`config.mk`:
```
export PLATFORM = ihp-sg13g2
export DESIGN_NAME = regfile_write_arbiter
export DESIGN_NICKNAME = d
export VERILOG_FILES = /design/src/rtl/regfile_pkg.sv /design/src/rtl/rr_arbiter.sv /design/src/rtl/regfile_write_arbiter.sv
export SDC_FILE = /design/constraint.sdc
export NUM_CORES = 1
export LEC_CHECK = 0
export BUFFER_PORTS_ARGS = -buffer_cell sg13g2_buf_2
export CORE_MARGIN = 20
export CORE_UTILIZATION = 23
export DETAILED_ROUTE_END_ITERATION = 8
export PLACE_DENSITY = 0.59
export SKIP_CTS_REPAIR_TIMING = 1
export SYNTH_ARGS = -nofsm -noshare
export SYNTH_HDL_FRONTEND = slang
export SYNTH_HIERARCHICAL = 1
export SYNTH_SLANG_ARGS = --single-unit
```
`constraint.sdc`:
```
create_clock -name clk -period 1.5 [get_ports clk]
set_input_delay 0.3 -clock clk [delete_from_list [all_inputs] [get_ports clk]]
set_output_delay 0.3 -clock clk [all_outputs]
set_load 0.05 [all_outputs]
```
`src/rtl/regfile_pkg.sv`:
```
// Shared types and constants for the register-file write arbiter.
// Consumers import regfile_pkg::* for address/data types and the output-stage state enum.
package regfile_pkg;

  localparam int ADDR_W_DEF = 5;
  localparam int DATA_W_DEF = 32;

  // Register 0 is hard-wired; writes to it are accepted but never committed.
  localparam logic [ADDR_W_DEF-1:0] REG_ZERO = 5'd0;

  typedef logic [ADDR_W_DEF-1:0] reg_addr_t;
  typedef logic [DATA_W_DEF-1:0] reg_data_t;

  typedef enum logic {
    IDLE  = 1'b0,
    WRITE = 1'b1
  } wr_state_t;

endpackage

```
`src/rtl/rr_arbiter.sv`:
```
// Combinational round-robin arbiter: picks the first asserted request at or after ptr.
// The pointer register is owned by the parent so it can advance only on a real transfer.
module rr_arbiter #(
  parameter int NUM_REQ = 2,
  parameter int IDX_W   = $clog2(NUM_REQ)
) (
  input  logic [NUM_REQ-1:0] req,
  input  logic [IDX_W-1:0]   ptr,
  input  logic               enable,
  output logic [NUM_REQ-1:0] grant,
  output logic [IDX_W-1:0]   grant_idx,
  output logic               grant_valid
);

  logic [IDX_W-1:0] w_idx;

  // NOTE: every output gets a default before the search loop so no path leaves
  // a variable unassigned, which would otherwise infer a latch.
  always_comb begin
    grant       = '0;
    grant_idx   = '0;
    grant_valid = 1'b0;
    w_idx       = '0;
    if (enable) begin
      // Walk from farthest to nearest so the last hit is the highest-priority one.
      for (int k = NUM_REQ - 1; k >= 0; k--) begin
        w_idx = IDX_W'((int'(ptr) + k) % NUM_REQ);
        if (req[w_idx]) begin
          grant        = '0;
          grant[w_idx] = 1'b1;
          grant_idx    = w_idx;
          grant_valid  = 1'b1;
        end
      end
    end
  end

endmodule

```
`src/rtl/regfile_write_arbiter.sv`:
```
// Round-robin arbiter sharing the register-file write port among NUM_REQ writeback sources.
// Optional macro REGFILE_WR_BYPASS_EN forwards the in-flight write onto the read data outputs.
module regfile_write_arbiter
  import regfile_pkg::*;
#(
  parameter int NUM_REQ = 2,
  parameter int ADDR_W  = ADDR_W_DEF,
  parameter int DATA_W  = DATA_W_DEF,
  parameter int CNT_W   = 16
) (
  input  logic                        clk,
  input  logic                        reset,
  input  logic [NUM_REQ-1:0]          req_valid,
  output logic [NUM_REQ-1:0]          req_ready,
  input  logic [NUM_REQ*ADDR_W-1:0]   req_addr,
  input  logic [NUM_REQ*DATA_W-1:0]   req_data,
  input  logic                        stall,
  output logic                        wr_en,
  output logic [ADDR_W-1:0]           wr_addr,
  output logic [DATA_W-1:0]           wr_data,
  output logic [$clog2(NUM_REQ)-1:0]  grant_id,
  output logic [CNT_W-1:0]            wr_count,
  input  logic [ADDR_W-1:0]           rd_addr1,
  input  logic [ADDR_W-1:0]           rd_addr2,
  input  logic [DATA_W-1:0]           rf_data1,
  input  logic [DATA_W-1:0]           rf_data2,
  output logic [DATA_W-1:0]           fwd_data1,
  output logic [DATA_W-1:0]           fwd_data2
);

  localparam int IDX_W = $clog2(NUM_REQ);

  wr_state_t          r_state;
  logic [IDX_W-1:0]   r_rr_ptr;
  logic [ADDR_W-1:0]  r_wr_addr;
  logic [DATA_W-1:0]  r_wr_data;
  logic [IDX_W-1:0]   r_grant_id;
  logic [CNT_W-1:0]   r_wr_count;

  logic [NUM_REQ-1:0] w_grant;
  logic [IDX_W-1:0]   w_grant_idx;
  logic               w_grant_valid;
  logic [ADDR_W-1:0]  w_sel_addr;
  logic [DATA_W-1:0]  w_sel_data;
  logic               w_sel_nonzero;

  rr_arbiter #(
    .NUM_REQ (NUM_REQ),
    .IDX_W   (IDX_W)
  ) u_rr_arbiter (
    .req         (req_valid),
    .ptr         (r_rr_ptr),
    .enable      (~stall),
    .grant       (w_grant),
    .grant_idx   (w_grant_idx),
    .grant_valid (w_grant_valid)
  );

  assign req_ready     = w_grant;
  assign w_sel_addr    = req_addr[w_grant_idx*ADDR_W +: ADDR_W];
  assign w_sel_data    = req_data[w_grant_idx*DATA_W +: DATA_W];
  assign w_sel_nonzero = (w_sel_addr != ADDR_W'(REG_ZERO));

  // NOTE: state registers use non-blocking assignments so every flop samples
  // pre-edge values regardless of statement order.
  always_ff @(posedge clk or posedge reset) begin
    if (reset) begin
      r_state    <= IDLE;
      r_rr_ptr   <= '0;
      r_wr_addr  <= '0;
      r_wr_data  <= '0;
      r_grant_id <= '0;
      r_wr_count <= '0;
    end else begin
      r_state <= IDLE;
      if (w_grant_valid) begin
        r_rr_ptr <= (w_grant_idx == IDX_W'(NUM_REQ - 1)) ? '0 : w_grant_idx + 1'b1;
        // A zero-address transfer is consumed but leaves the write port untouched.
        if (w_sel_nonzero) begin
          r_state    <= WRITE;
          r_wr_addr  <= w_sel_addr;
          r_wr_data  <= w_sel_data;
          r_grant_id <= w_grant_idx;
          r_wr_count <= r_wr_count + 1'b1;
        end
      end
    end
  end

  assign wr_en    = (r_state == WRITE);
  assign wr_addr  = r_wr_addr;
  assign wr_data  = r_wr_data;
  assign grant_id = r_grant_id;
  assign wr_count = r_wr_count;

`ifdef REGFILE_WR_BYPASS_EN
  // Same-cycle read-after-write: the write on the port wins over stale array data.
  assign fwd_data1 = (wr_en && (r_wr_addr == rd_addr1) && (rd_addr1 != ADDR_W'(REG_ZERO)))
                     ? r_wr_data : rf_data1;
  assign fwd_data2 = (wr_en && (r_wr_addr == rd_addr2) && (rd_addr2 != ADDR_W'(REG_ZERO)))
                     ? r_wr_data : rf_data2;
`else
  assign fwd_data1 = rf_data1;
  assign fwd_data2 = rf_data2;
`endif

endmodule
```
-- Word-level counts from Yosys, hierarchy flattened
Index checks and enable logic that the tools add are counted.
- bits in registers: 56
- bits of input ports: 153
- add/sub/neg operators: 3
- multipliers: 1
- $lt $le $gt $ge: 4
- shift operators: 2
- muxes and demuxes: 20
- reduce and logical (&&, ||, !) cells: 4
- operator list (cell ; count):
    $shiftx 64x7->32 ; 1
    $add 16x1->16 const B ; 1
    $mux 1 ; 15
    $shiftx 10x5->5 ; 1
    $mux 2 ; 3
    $reduce_bool 5->1 ; 1
    $lt 1x2->1 const B ; 2
    $mul 1x3->4 const B ; 1
    $add 1x1->1 const B ; 2
    $demux 1 s1 ; 2
    $ge 1x1->1 const B ; 2
    $logic_and 1x1->1 ; 2
    $reduce_and 2->1 ; 1

-- Logic depth before layout (Yosys ltp)
Gate-level depths: netlist (run 1).
- word-level depth: 11
- depth in mapped cells: 11
- gate-level depth less buffers: 9

-- By module
The synthesis (run 1) kept the hierarchy.
- modules (own cells, without submodules) (module ; instances ; cells each ; area each (um^2)):
    regfile_write_arbiter ; 1 ; 340 ; 5243.6
    rr_arbiter ; 1 ; 8 ; 59.9

-- Worst setup path after synthesis (run 1)
OpenSTA, ideal clock, no wires.
- path kind: input -> register
- start: in stall
- end: reg r_wr_data[1], in the netlist wr_data[1]
- library setup time: 123 ps
- data arrival time: 1292 ps
- setup slack: 84 ps
- cell stages on the path: 10
- path through: inv_1 -> nand2_1 -> a21oi_1 -> nor2b_1 -> a21o_1 -> a21o_1 -> buf_2 -> buf_2 -> buf_2 -> o21ai_1
- cells in the longest elaborated chain, start to end: 5
- elaborated cells on any way between the ends: 7
- classes of those cells: mul: 1; shift: 2; mux: 2; reduce/logical: 2
- ends and longest elaborated chain (what ; RTL line ; text):
    start: declaration ; regfile_write_arbiter.sv:17 ; input logic stall,
    $mux 1 (*) ; rr_arbiter.sv:24 ; if (enable) begin
    via w_grant_idx ; regfile_write_arbiter.sv:41 ; logic [IDX_W-1:0] w_grant_idx;
    $mul 1x3->4 ; regfile_write_arbiter.sv:60 ; assign w_sel_addr = req_addr[w_grant_idx*ADDR_W +: ADDR_W];
    $shiftx 10x5->5 ; regfile_write_arbiter.sv:60 ;
    $reduce_bool 5->1 ; regfile_write_arbiter.sv:62 ; assign w_sel_nonzero = (w_sel_addr != ADDR_W'(REG_ZERO));
    $reduce_and 2->1 (no line) ; - ;
    end signal: assignment ; regfile_write_arbiter.sv:82 ; r_wr_data <= w_sel_data;
    end: declaration ; regfile_write_arbiter.sv:36 ; logic [DATA_W-1:0] r_wr_data;
The timed path passes the listed nets; every way through them passes the cells marked *.
A chain may end at the register's enable or synchronous reset.

-- Final worst setup path (run 1)
- start: in stall
- end: out req_ready[1]
- cells in the longest elaborated chain, start to end: 1
- ends and longest elaborated chain (what ; RTL line ; text):
    $mux 2 ; rr_arbiter.sv:24 ;
    end: declaration ; regfile_write_arbiter.sv:14 ; output logic [NUM_REQ-1:0] req_ready,
Every way passes these cells.

==> impl_metrics.json, run 1 <==
{
  "status": "complete, no violations",
  "fin_setup_tns_ns": 0,
  "first_pass_iters": 3,
  "worst-endpoint-required_ns": 1.20,
  "ff_latch_area_um2": 2740,
  "wl_metal3_mm": 6.14,
  "worstSkewPairLatency_ns": 0.18,
  "synth_ff_type": "dfrbpq_1",
  "metal2Wirelength_mm": 7.25,
  "crit_buf_inv": 5,
  "cts_tree": "built",
  "cp.depth": 7,
  "worst-slew-pin-transition_ns": 0.230,
  "cts_made_buffers": 9,
  "grt_max_degree": 9,
  "vias": 2465,
  "synth-simple-area-share_pct": 16.7,
  "start_util_pct": 23.7,
  "crit_path_frequent_cell": "buf_2",
  "syn_nets": 501,
  "finalMaxSlewViolations": 0,
  "synth_area_um2": 5300,
  "vias_per_cell": 5.39,
  "ys_warn_count": 4,
  "muxShareOfSynthArea_pct": 0.342,
  "max_freq_mhz": 726,
  "synth_comb_area_leader": "simple AND/OR/NAND/NOR gates",
  "max-vdd-ir-drop_uv": 10100,
  "drcViolationCount": 0,
  "drv_fanout": 0,
  "startpoint": "stall",
  "io_buffers": 135,
  "crit_fanout": 7,
  "layout_commonest_cell": "buf_2",
  "ys_ff_latch": 56,
  "area_growth_pct": 25.5,
  "hold_slack_ns": 0.278,
  "n_antenna_cell": 0,
  "reg2reg_from": "r_rr_ptr",
  "crit_path_start_kind": "input pin",
  "drive_gt1_share_pct": 37.4,
  "drt_iter0_markers": 69,
  "synth-xor-area-share_pct": 4.38,
  "route.metal4.wl_um": 289,
  "setup_viol": 0,
  "io_pins": 274,
  "rows": 39,
  "slowest_delay_ns": 0.19,
  "finalClockSkew_ns": 0.00310,
  "hold_class": "reg2reg",
  "syn-mean-instance-area_um2": 15.2,
  "min_from": "wr_count[15]",
  "power_uw": 4180,
  "finalNetCount": 612,
  "fillers": 1543,
  "slew_headroom_pct": 90.8,
  "multi_input_area_um2": 1890,
  "setup.worst_path.end": "req_ready[1]",
  "post-route-period-util_pct": 91.9,
  "place_area_um2": 6430,
  "n_tap_cell": 0,
  "grt.total_usage_pct": 4.90,
  "leakagePower_uw": 1.01,
  "r2r-end": "wr_data[6]",
  "routed_wl_mm": 13.7,
  "grt_pass1_vias": 2664,
  "fin_crit_ns": 1.38,
  "clkTransAtPathRegs_ns": 0.03,
  "r2r_setup_slack_ns": 0.15,
  "die_area_um2": 36800,
  "ctsHtreeMaxLevel": 3,
  "rr_worst_depth": 10,
  "fin_area_um2": 6650,
  "hpwlAfterDp_mm": 11.6,
  "clockBufferDepth": 2,
  "synth_cells": 348,
  "cts_root_buffer": "buf_8",
  "cpLargestDelayFamily": "buffers and inverters",
  "cp_slowest_cell": "buf_2",
  "maxCapViolCount": 0,
  "globalRouteOverflowTotal": 0,
  "synth-compound-area-share_pct": 14.1,
  "grt_pass1_wl_mm": 19.7,
  "synth-seq-area-share_pct": 51.7,
  "gp_congestion": 0.526,
  "cp-end-kind": "primary output",
  "avgRoutedWirePerCell_um": 29.9,
  "path_cells": "buf_2, inv_1, nand2_1, a21oi_2, buf_2, buf_1, buf_2",
  "yosysUniqueCellTypes": 23,
  "ant_nets": 0,
  "crit_arrival_ns": 1.08,
  "antenna_found_initial": 0,
  "path_class": "in2out",
  "fin_util_pct": 29.8,
  "coreArea_um2": 22400,
  "mostFrequentLayoutCells": "buf_2, dfrbpq_1, nand2_1",
  "die_height_um": 192,
  "die_w_um": 192,
  "finalHoldViolCount": 0,
  "p_per_area_nw_per_um2": 628,
  "clock_sinks": 56
}
metrics by stage:
| stage | worst slack (ns) | cells |
|---|---|---|
| 5_1_grt | -0.00521 | 457 |
| 4_1_cts | -0.0720 | 457 |
| 3_3_place_gp | -0.198 | 448 |
| 6_report | 0.122 | 457 |
| 2_1_floorplan | 0.0107 | 348 |
| 3_5_place_dp | -0.203 | 448 |
worst reg2reg max path, stage by stage, from the launching register on:
cell      delay (ns)
dfrbpq_1        0.19
inv_1           0.05
a21oi_2         0.09
buf_8           0.10
nor4_1          0.16
a21o_1          0.10
a21o_1          0.13
buf_8           0.10
buf_1           0.15
nand2_1         0.10
o21ai_1         0.05
report_power, final:
group / total (µW) / switching [µW] / internal, µW
Combinational: 972 / 638 / 334
Clock: 797 / 354 / 442
Sequential: 2410 / 100 / 2310
Total: 4180 / 1090 / 3090
layer usage:
layer	GRT usage [%]	vias to the layer above	share of wire, %
Metal5	0	-	0
Metal4	0.587	0	2.1
Metal3	7.85	40	45
Metal2	11.7	1075	53
Metal1	-	1350	-
worst min path at each step:
| stage | to | slack [ns] | cells past startpoint |
|---|---|---|---|
| 2_1_floorplan | r_rr_ptr | 0.31 | 1 |
| 3_3_place_gp | wr_data[1] | 0.27 | 2 |
| 3_5_place_dp | wr_count[15] | 0.27 | 1 |
| 4_1_cts | wr_count[15] | 0.29 | 1 |
| 5_1_grt | wr_data[24] | 0.30 | 2 |
| 6_report | wr_count[15] | 0.28 | 1 |
state kept, by name, summed over array words and instances, names as in the netlist:
register and count:
r_rr_ptr 1, wr_en 1, wr_data 32, wr_count 16
wr_addr 5, grant_id 1
logic make-up after synthesis:
group                  Yosys count
multiplexers                     1
AO/OA/AOI/OAI                   81
XOR/XNOR                        16
AND/OR/NAND/NOR                103
flip-flops                      56
buffers and inverters           91
synthesized netlist by cell type (5+ instances only):
cell	n	area share, %
nand2_1	44	6.0
nand3_1	5	0.86
and2_1	38	6.5
inv_1	6	0.62
nand4_1	5	1.0
xnor2_1	14	3.8
dfrbpq_1	56	52
a21oi_1	39	6.7
buf_1	77	11
o21ai_1	39	6.7
buf_2	6	1.0
layout make-up:
class,instances,area share [%]
multi-input cells,201,28.3
flip-flops and latches,56,41.2
clock buffers,9,3.19
repair buffers,184,26.6
inverters,7,0.654
No activity file was read; power rests on OpenSTA's default activity.
==> run 2: changes to the inputs <==
--- a/config.mk
+++ b/config.mk
@@ -8,7 +8,7 @@
 export BUFFER_PORTS_ARGS = -buffer_cell sg13g2_buf_2
 export CORE_MARGIN = 20
-export CORE_UTILIZATION = 23
+export CORE_UTILIZATION = 37
 export DETAILED_ROUTE_END_ITERATION = 8
-export PLACE_DENSITY = 0.59
+export PLACE_DENSITY = 0.85
 export SKIP_CTS_REPAIR_TIMING = 1
 export SYNTH_ARGS = -nofsm -noshare
==> constraint.sdc (replaced) <==
create_clock -name clk -period 1.5 [get_ports clk]
set_input_delay 0.225 -clock clk [delete_from_list [all_inputs] [get_ports clk]]
set_output_delay 0.225 -clock clk [all_outputs]
set_load 0.05 [all_outputs]
==> run 2 against run 1 <==
Effect of this change:
- via count grew 4.5%
- sequential share of layout area grew 0.41 points
- flip-flop and latch count is the same
- final cell count grew 0.44%
- sequential power is essentially flat
- hold slack lost 0.075 ns
- core utilization grew 19 points
- global-route usage grew 1.4 points
- largest power group unchanged
==> impl_metrics.json, run 2 (same netlist as run 1, synthesis figures left out) <==
{
  "whs_path_depth": 3,
  "worst-endpoint-required_ns": 1.27,
  "die_w_um": 160,
  "grt_pass1_vias": 2598,
  "hpwlAfterDp_mm": 10.5,
  "avgRoutedWirePerCell_um": 26.9,
  "leakagePower_uw": 0.481,
  "ff_latch_area_um2": 2740,
  "cp-end-kind": "primary output",
  "ctsHtreeMaxLevel": 3,
  "cp.depth": 6,
  "crit_buf_inv": 5,
  "routed_wl_mm": 12.4,
  "startpoint": "r_rr_ptr",
  "io_buffers": 135,
  "worstSkewPairLatency_ns": 0.23,
  "reg2reg_from": "r_rr_ptr",
  "max_freq_mhz": 738,
  "max-vdd-ir-drop_uv": 9040,
  "layout_commonest_cell": "buf_2",
  "path_cells": "inv_1, a21oi_2, buf_8, buf_2, buf_2, buf_2",
  "fin_util_pct": 48.6,
  "cts_root_buffer": "buf_4",
  "area_growth_pct": 24.2,
  "finalNetCount": 614,
  "clockBufferDepth": 2,
  "vias": 2577,
  "finalMaxSlewViolations": 0,
  "finalHoldViolCount": 0,
  "clock_sinks": 56,
  "maxCapViolCount": 0,
  "largest_register_ff_count": 32,
  "die_height_um": 160,
  "rsz0062_at_grt": "false",
  "rows": 30,
  "crit_path_start_kind": "flip-flop",
  "grt.total_usage_pct": 6.32,
  "slowest_delay_ns": 0.21,
  "io_pins": 274,
  "slew_headroom_pct": 91.1,
  "n_tap_cell": 0,
  "die_area_um2": 25500,
  "drive_gt1_share_pct": 36.8,
  "gp_congestion": 0.561,
  "drv_fanout": 0,
  "start_util_pct": 39.1,
  "fillers": 781,
  "ant_nets": 0,
  "clkTransAtPathRegs_ns": 0.05,
  "finalClockSkew_ns": 0.00625,
  "crit_fanout": 8,
  "post-route-period-util_pct": 90.4,
  "multi_input_area_um2": 1900,
  "cts_made_buffers": 9,
  "n_antenna_cell": 0,
  "drcViolationCount": 0,
  "setup_viol": 0,
  "mostFrequentLayoutCells": "buf_2, dfrbpq_1, nand2_1",
  "grt_max_degree": 9,
  "grt_pass1_wl_mm": 18.1,
  "vias_per_cell": 5.61,
  "globalRouteOverflowTotal": 0,
  "hold_class": "in2reg",
  "antenna_found_initial": 0,
  "min_from": "req_data[11]",
  "first_pass_iters": 4,
  "cp_slowest_cell": "dfrbpq_1",
  "fin_setup_tns_ns": 0,
  "p_per_area_nw_per_um2": 591,
  "drt_iter0_markers": 93,
  "path_class": "reg2out",
  "rr_worst_depth": 11,
  "crit_arrival_ns": 1.13,
  "coreArea_um2": 13600,
  "cts_tree": "built",
  "cpLargestDelayFamily": "buffers and inverters",
  "status": "complete, no violations",
  "fin_crit_ns": 1.36,
  "crit_path_frequent_cell": "buf_2",
  "worst-slew-pin-transition_ns": 0.224
}
## run 2: cell types whose count changed in the layout (fill, tap and decap cells not counted)
cell,change
buf_8,-7
buf_1,+5
buf_4,+3
buf_2,+1
nor4_1,-1
nor4_2,+1
## run 2: layout make-up
type	count	area share, %
Clock buffer	9	1.98
Timing Repair Buffer	186	26.9
Sequential cell	56	41.6
Inverter	7	0.661
Multi-Input combinational cell	201	28.8
## run 2: path summary, 6_finish.rpt
| kind | to | slack, ns |
|---|---|---|
| max in group asynchronous | wr_data[27] | 0.85 |
| min in group asynchronous | wr_data[10] | 0.34 |
| min | wr_data[11] | 0.20 |
| max reg2reg | wr_count[12] | 0.15 |
| min reg2reg | wr_data[7] | 0.29 |
| max | req_ready[1] | 0.14 |
## run 2: layer usage
| layer | global-route usage [%] | vias up | share of wire, % | wire length [µm] |
|---|---|---|---|---|
| Metal1 | - | 1345 | - | - |
| Metal5 | 0 | - | 0 | 0 |
| Metal2 | 15.4 | 1157 | 54 | 6640 |
| Metal3 | 10.1 | 75 | 44 | 5470 |
| Metal4 | 0.476 | 0 | 2.0 | 246 |
## run 2: where the power goes
part / switching (µW) / total, µW / internal [µW]
clock network: 297 / 519 / 221
logic: 641 / 977 / 335
registers: 98.1 / 2400 / 2300
## run 2: worst register-to-register path: stages, from the launching register on
cell and delay, ns:
dfrbpq_1 0.20, inv_1 0.05, a21oi_2 0.08, buf_8 0.10, nor2b_1 0.07, a21o_1 0.12, a21o_1 0.14, buf_8 0.11
inv_4 0.04, buf_1 0.08, nand4_1 0.13, xnor2_1 0.12
## run 2: stage by stage
stage / instance area (µm²) / cells / worst slack [ns] / hold slack (ns) / power [µW]
floorplan: 5300 / 348 / 0.0857 / 0.310 / 3200
global route: 6590 / 459 / 0.0197 / 0.180 / 4050
finish: 6590 / 459 / 0.145 / 0.204 / 3900
detailed placement: 6430 / 450 / -0.0751 / 0.276 / 3410
global placement: 6430 / 450 / -0.0397 / 0.268 / 3390
CTS: 6560 / 459 / -0.105 / 0.187 / 3930
==> run 3: changes to the inputs <==
- CORE_UTILIZATION: 37 -> 41
- PLACE_DENSITY: 0.85 -> 0.89
- clock period: 1.5 -> 1.4 ns (I/O delays scaled with it)
==> run 3 against run 2 <==
Effect of this change:
- final cell count is 0.65% lower
- clock skew grew 0.0025 ns
- clock power grew 8.3%
- critical path depth grew 4
- via count decreased by 1.8%
- flip-flop and latch count unchanged
- sequential power grew 7%
- core utilization grew 4.3 points
- combinational power is 6% higher
- total power grew 7.1%
- critical endpoint is now wr_count[6]
==> impl_metrics.json, run 3 (same netlist as run 1, synthesis figures left out) <==
{
  "whs_endpoint": "wr_data[20]",
  "crit_arrival_ns": 1.39,
  "start_util_pct": 42.7,
  "fin_util_pct": 52.9,
  "finalWorstSetupSlack_ns": 0.118,
  "clock_sinks": 56,
  "slew_headroom_pct": 91.0,
  "drv_fanout": 0,
  "status": "complete, no violations",
  "maxCapViolCount": 0,
  "grt_max_degree": 9,
  "finalHoldViolCount": 0,
  "setup_viol": 0,
  "layout_commonest_cell": "buf_2",
  "die_height_um": 154,
  "startpoint": "r_rr_ptr",
  "p_per_area_nw_per_um2": 635,
  "io_pins": 274,
  "n_antenna_cell": 0,
  "drcViolationCount": 0,
  "vias_per_cell": 5.55,
  "reg2reg_from": "r_rr_ptr",
  "worst-endpoint-required_ns": 1.51,
  "routed_wl_mm": 12.6,
  "gp_congestion": 0.579,
  "finalNetCount": 611,
  "grt.total_usage_pct": 7.17,
  "place_inst": 447,
  "whs_path_depth": 3,
  "fin_crit_ns": 1.28,
  "clockBufferDepth": 2,
  "grt_pass1_wl_mm": 18.7,
  "hold_class": "in2reg",
  "rows": 29,
  "max_freq_mhz": 780,
  "cts_root_buffer": "buf_4",
  "crit_path_start_kind": "flip-flop",
  "die_w_um": 154,
  "coreArea_um2": 12400,
  "fin_setup_tns_ns": 0,
  "rr_worst_depth": 10,
  "fin_cells": 456,
  "worst-slew-pin-transition_ns": 0.225,
  "cts_tree": "built",
  "max-vdd-ir-drop_uv": 12800,
  "die_area_um2": 23600,
  "worstSkewPairLatency_ns": 0.24,
  "largest_register_ff_count": 32,
  "grt_pass1_vias": 2679,
  "r2r_setup_slack_ns": 0.12,
  "ant_nets": 0,
  "post-route-period-util_pct": 91.6,
  "avgRoutedWirePerCell_um": 27.7,
  "crit_fanout": 8,
  "io_buffers": 135,
  "clkTransAtPathRegs_ns": 0.06,
  "area_growth_pct": 23.9,
  "mostFrequentLayoutCells": "buf_2, dfrbpq_1, nand2_1",
  "leakagePower_uw": 0.406,
  "cp-end-kind": "flip-flop",
  "drive_gt1_share_pct": 37.7,
  "vias": 2530,
  "min_from": "req_data[20]",
  "finalClockSkew_ns": 0.00871,
  "cts_made_buffers": 9,
  "drt_iter0_markers": 102,
  "first_pass_iters": 4,
  "pre_cts_ws_ns": -0.0920,
  "globalRouteOverflowTotal": 0,
  "finalMaxSlewViolations": 0,
  "r2r-end": "wr_count[6]",
  "path_class": "reg2reg",
  "n_tap_cell": 0,
  "rsz0062_at_grt": "false",
  "antenna_found_initial": 0,
  "ctsHtreeMaxLevel": 3,
  "hpwlAfterDp_mm": 10.5
}
run 3: cell types whose count changed in the layout (fill, tap and decap cells not counted):
cell,change
buf_8,-1
a21o_2,+1
buf_4,+3
a21o_1,-1
buf_1,-5
run 3: power by group:
group / switching, µW / total [µW] / internal [µW]
Sequential: 106 / 2570 / 2470
Combinational: 683 / 1040 / 356
Clock: 325 / 562 / 237
run 3: layer usage:
layer	GRT usage [%]	wire length, µm	vias to the layer above
Metal4	1.10	531	2
Metal5	0	3	-
Metal1	-	-	1341
Metal3	10.4	5260	100
Metal2	18.3	6850	1087
run 3: per-stage QoR:
stage | total power, µW | cell area, µm² | hold WS (ns)
final | 4170 | 6570 | 0.179
after CTS | 4210 | 6550 | 0.171
after global routing | 4340 | 6570 | 0.175
after global placement | 3620 | 6420 | 0.268
after detailed placement | 3650 | 6420 | 0.273
after floorplan | 3430 | 5300 | 0.310
run 3: worst max-delay path by stage:
stage	to	slack, ns
finish	wr_count[6]	0.12
global route	wr_data[21]	0.02
floorplan	grant_id	0.0007
global placement	wr_data[4]	-0.04
CTS	req_ready[1]	-0.02
detailed placement	wr_data[21]	-0.09
run 3: layout make-up:
class                           count  area (µm²)
Clock buffer                        9         131
Inverter                            7        43.5
Fill cell                         723        5840
Sequential cell                    56        2740
Multi-Input combinational cell    201        1900
Timing Repair Buffer              183        1760
run 3: critical path, cell delays in order (launching register included):
cell	delay, ns
dfrbpq_1	0.21
inv_1	0.05
a21oi_2	0.09
buf_8	0.10
nor3_1	0.04
a21o_1	0.11
a21o_2	0.18
inv_4	0.06
buf_8	0.08
nand4_1	0.13
xnor2_1	0.13
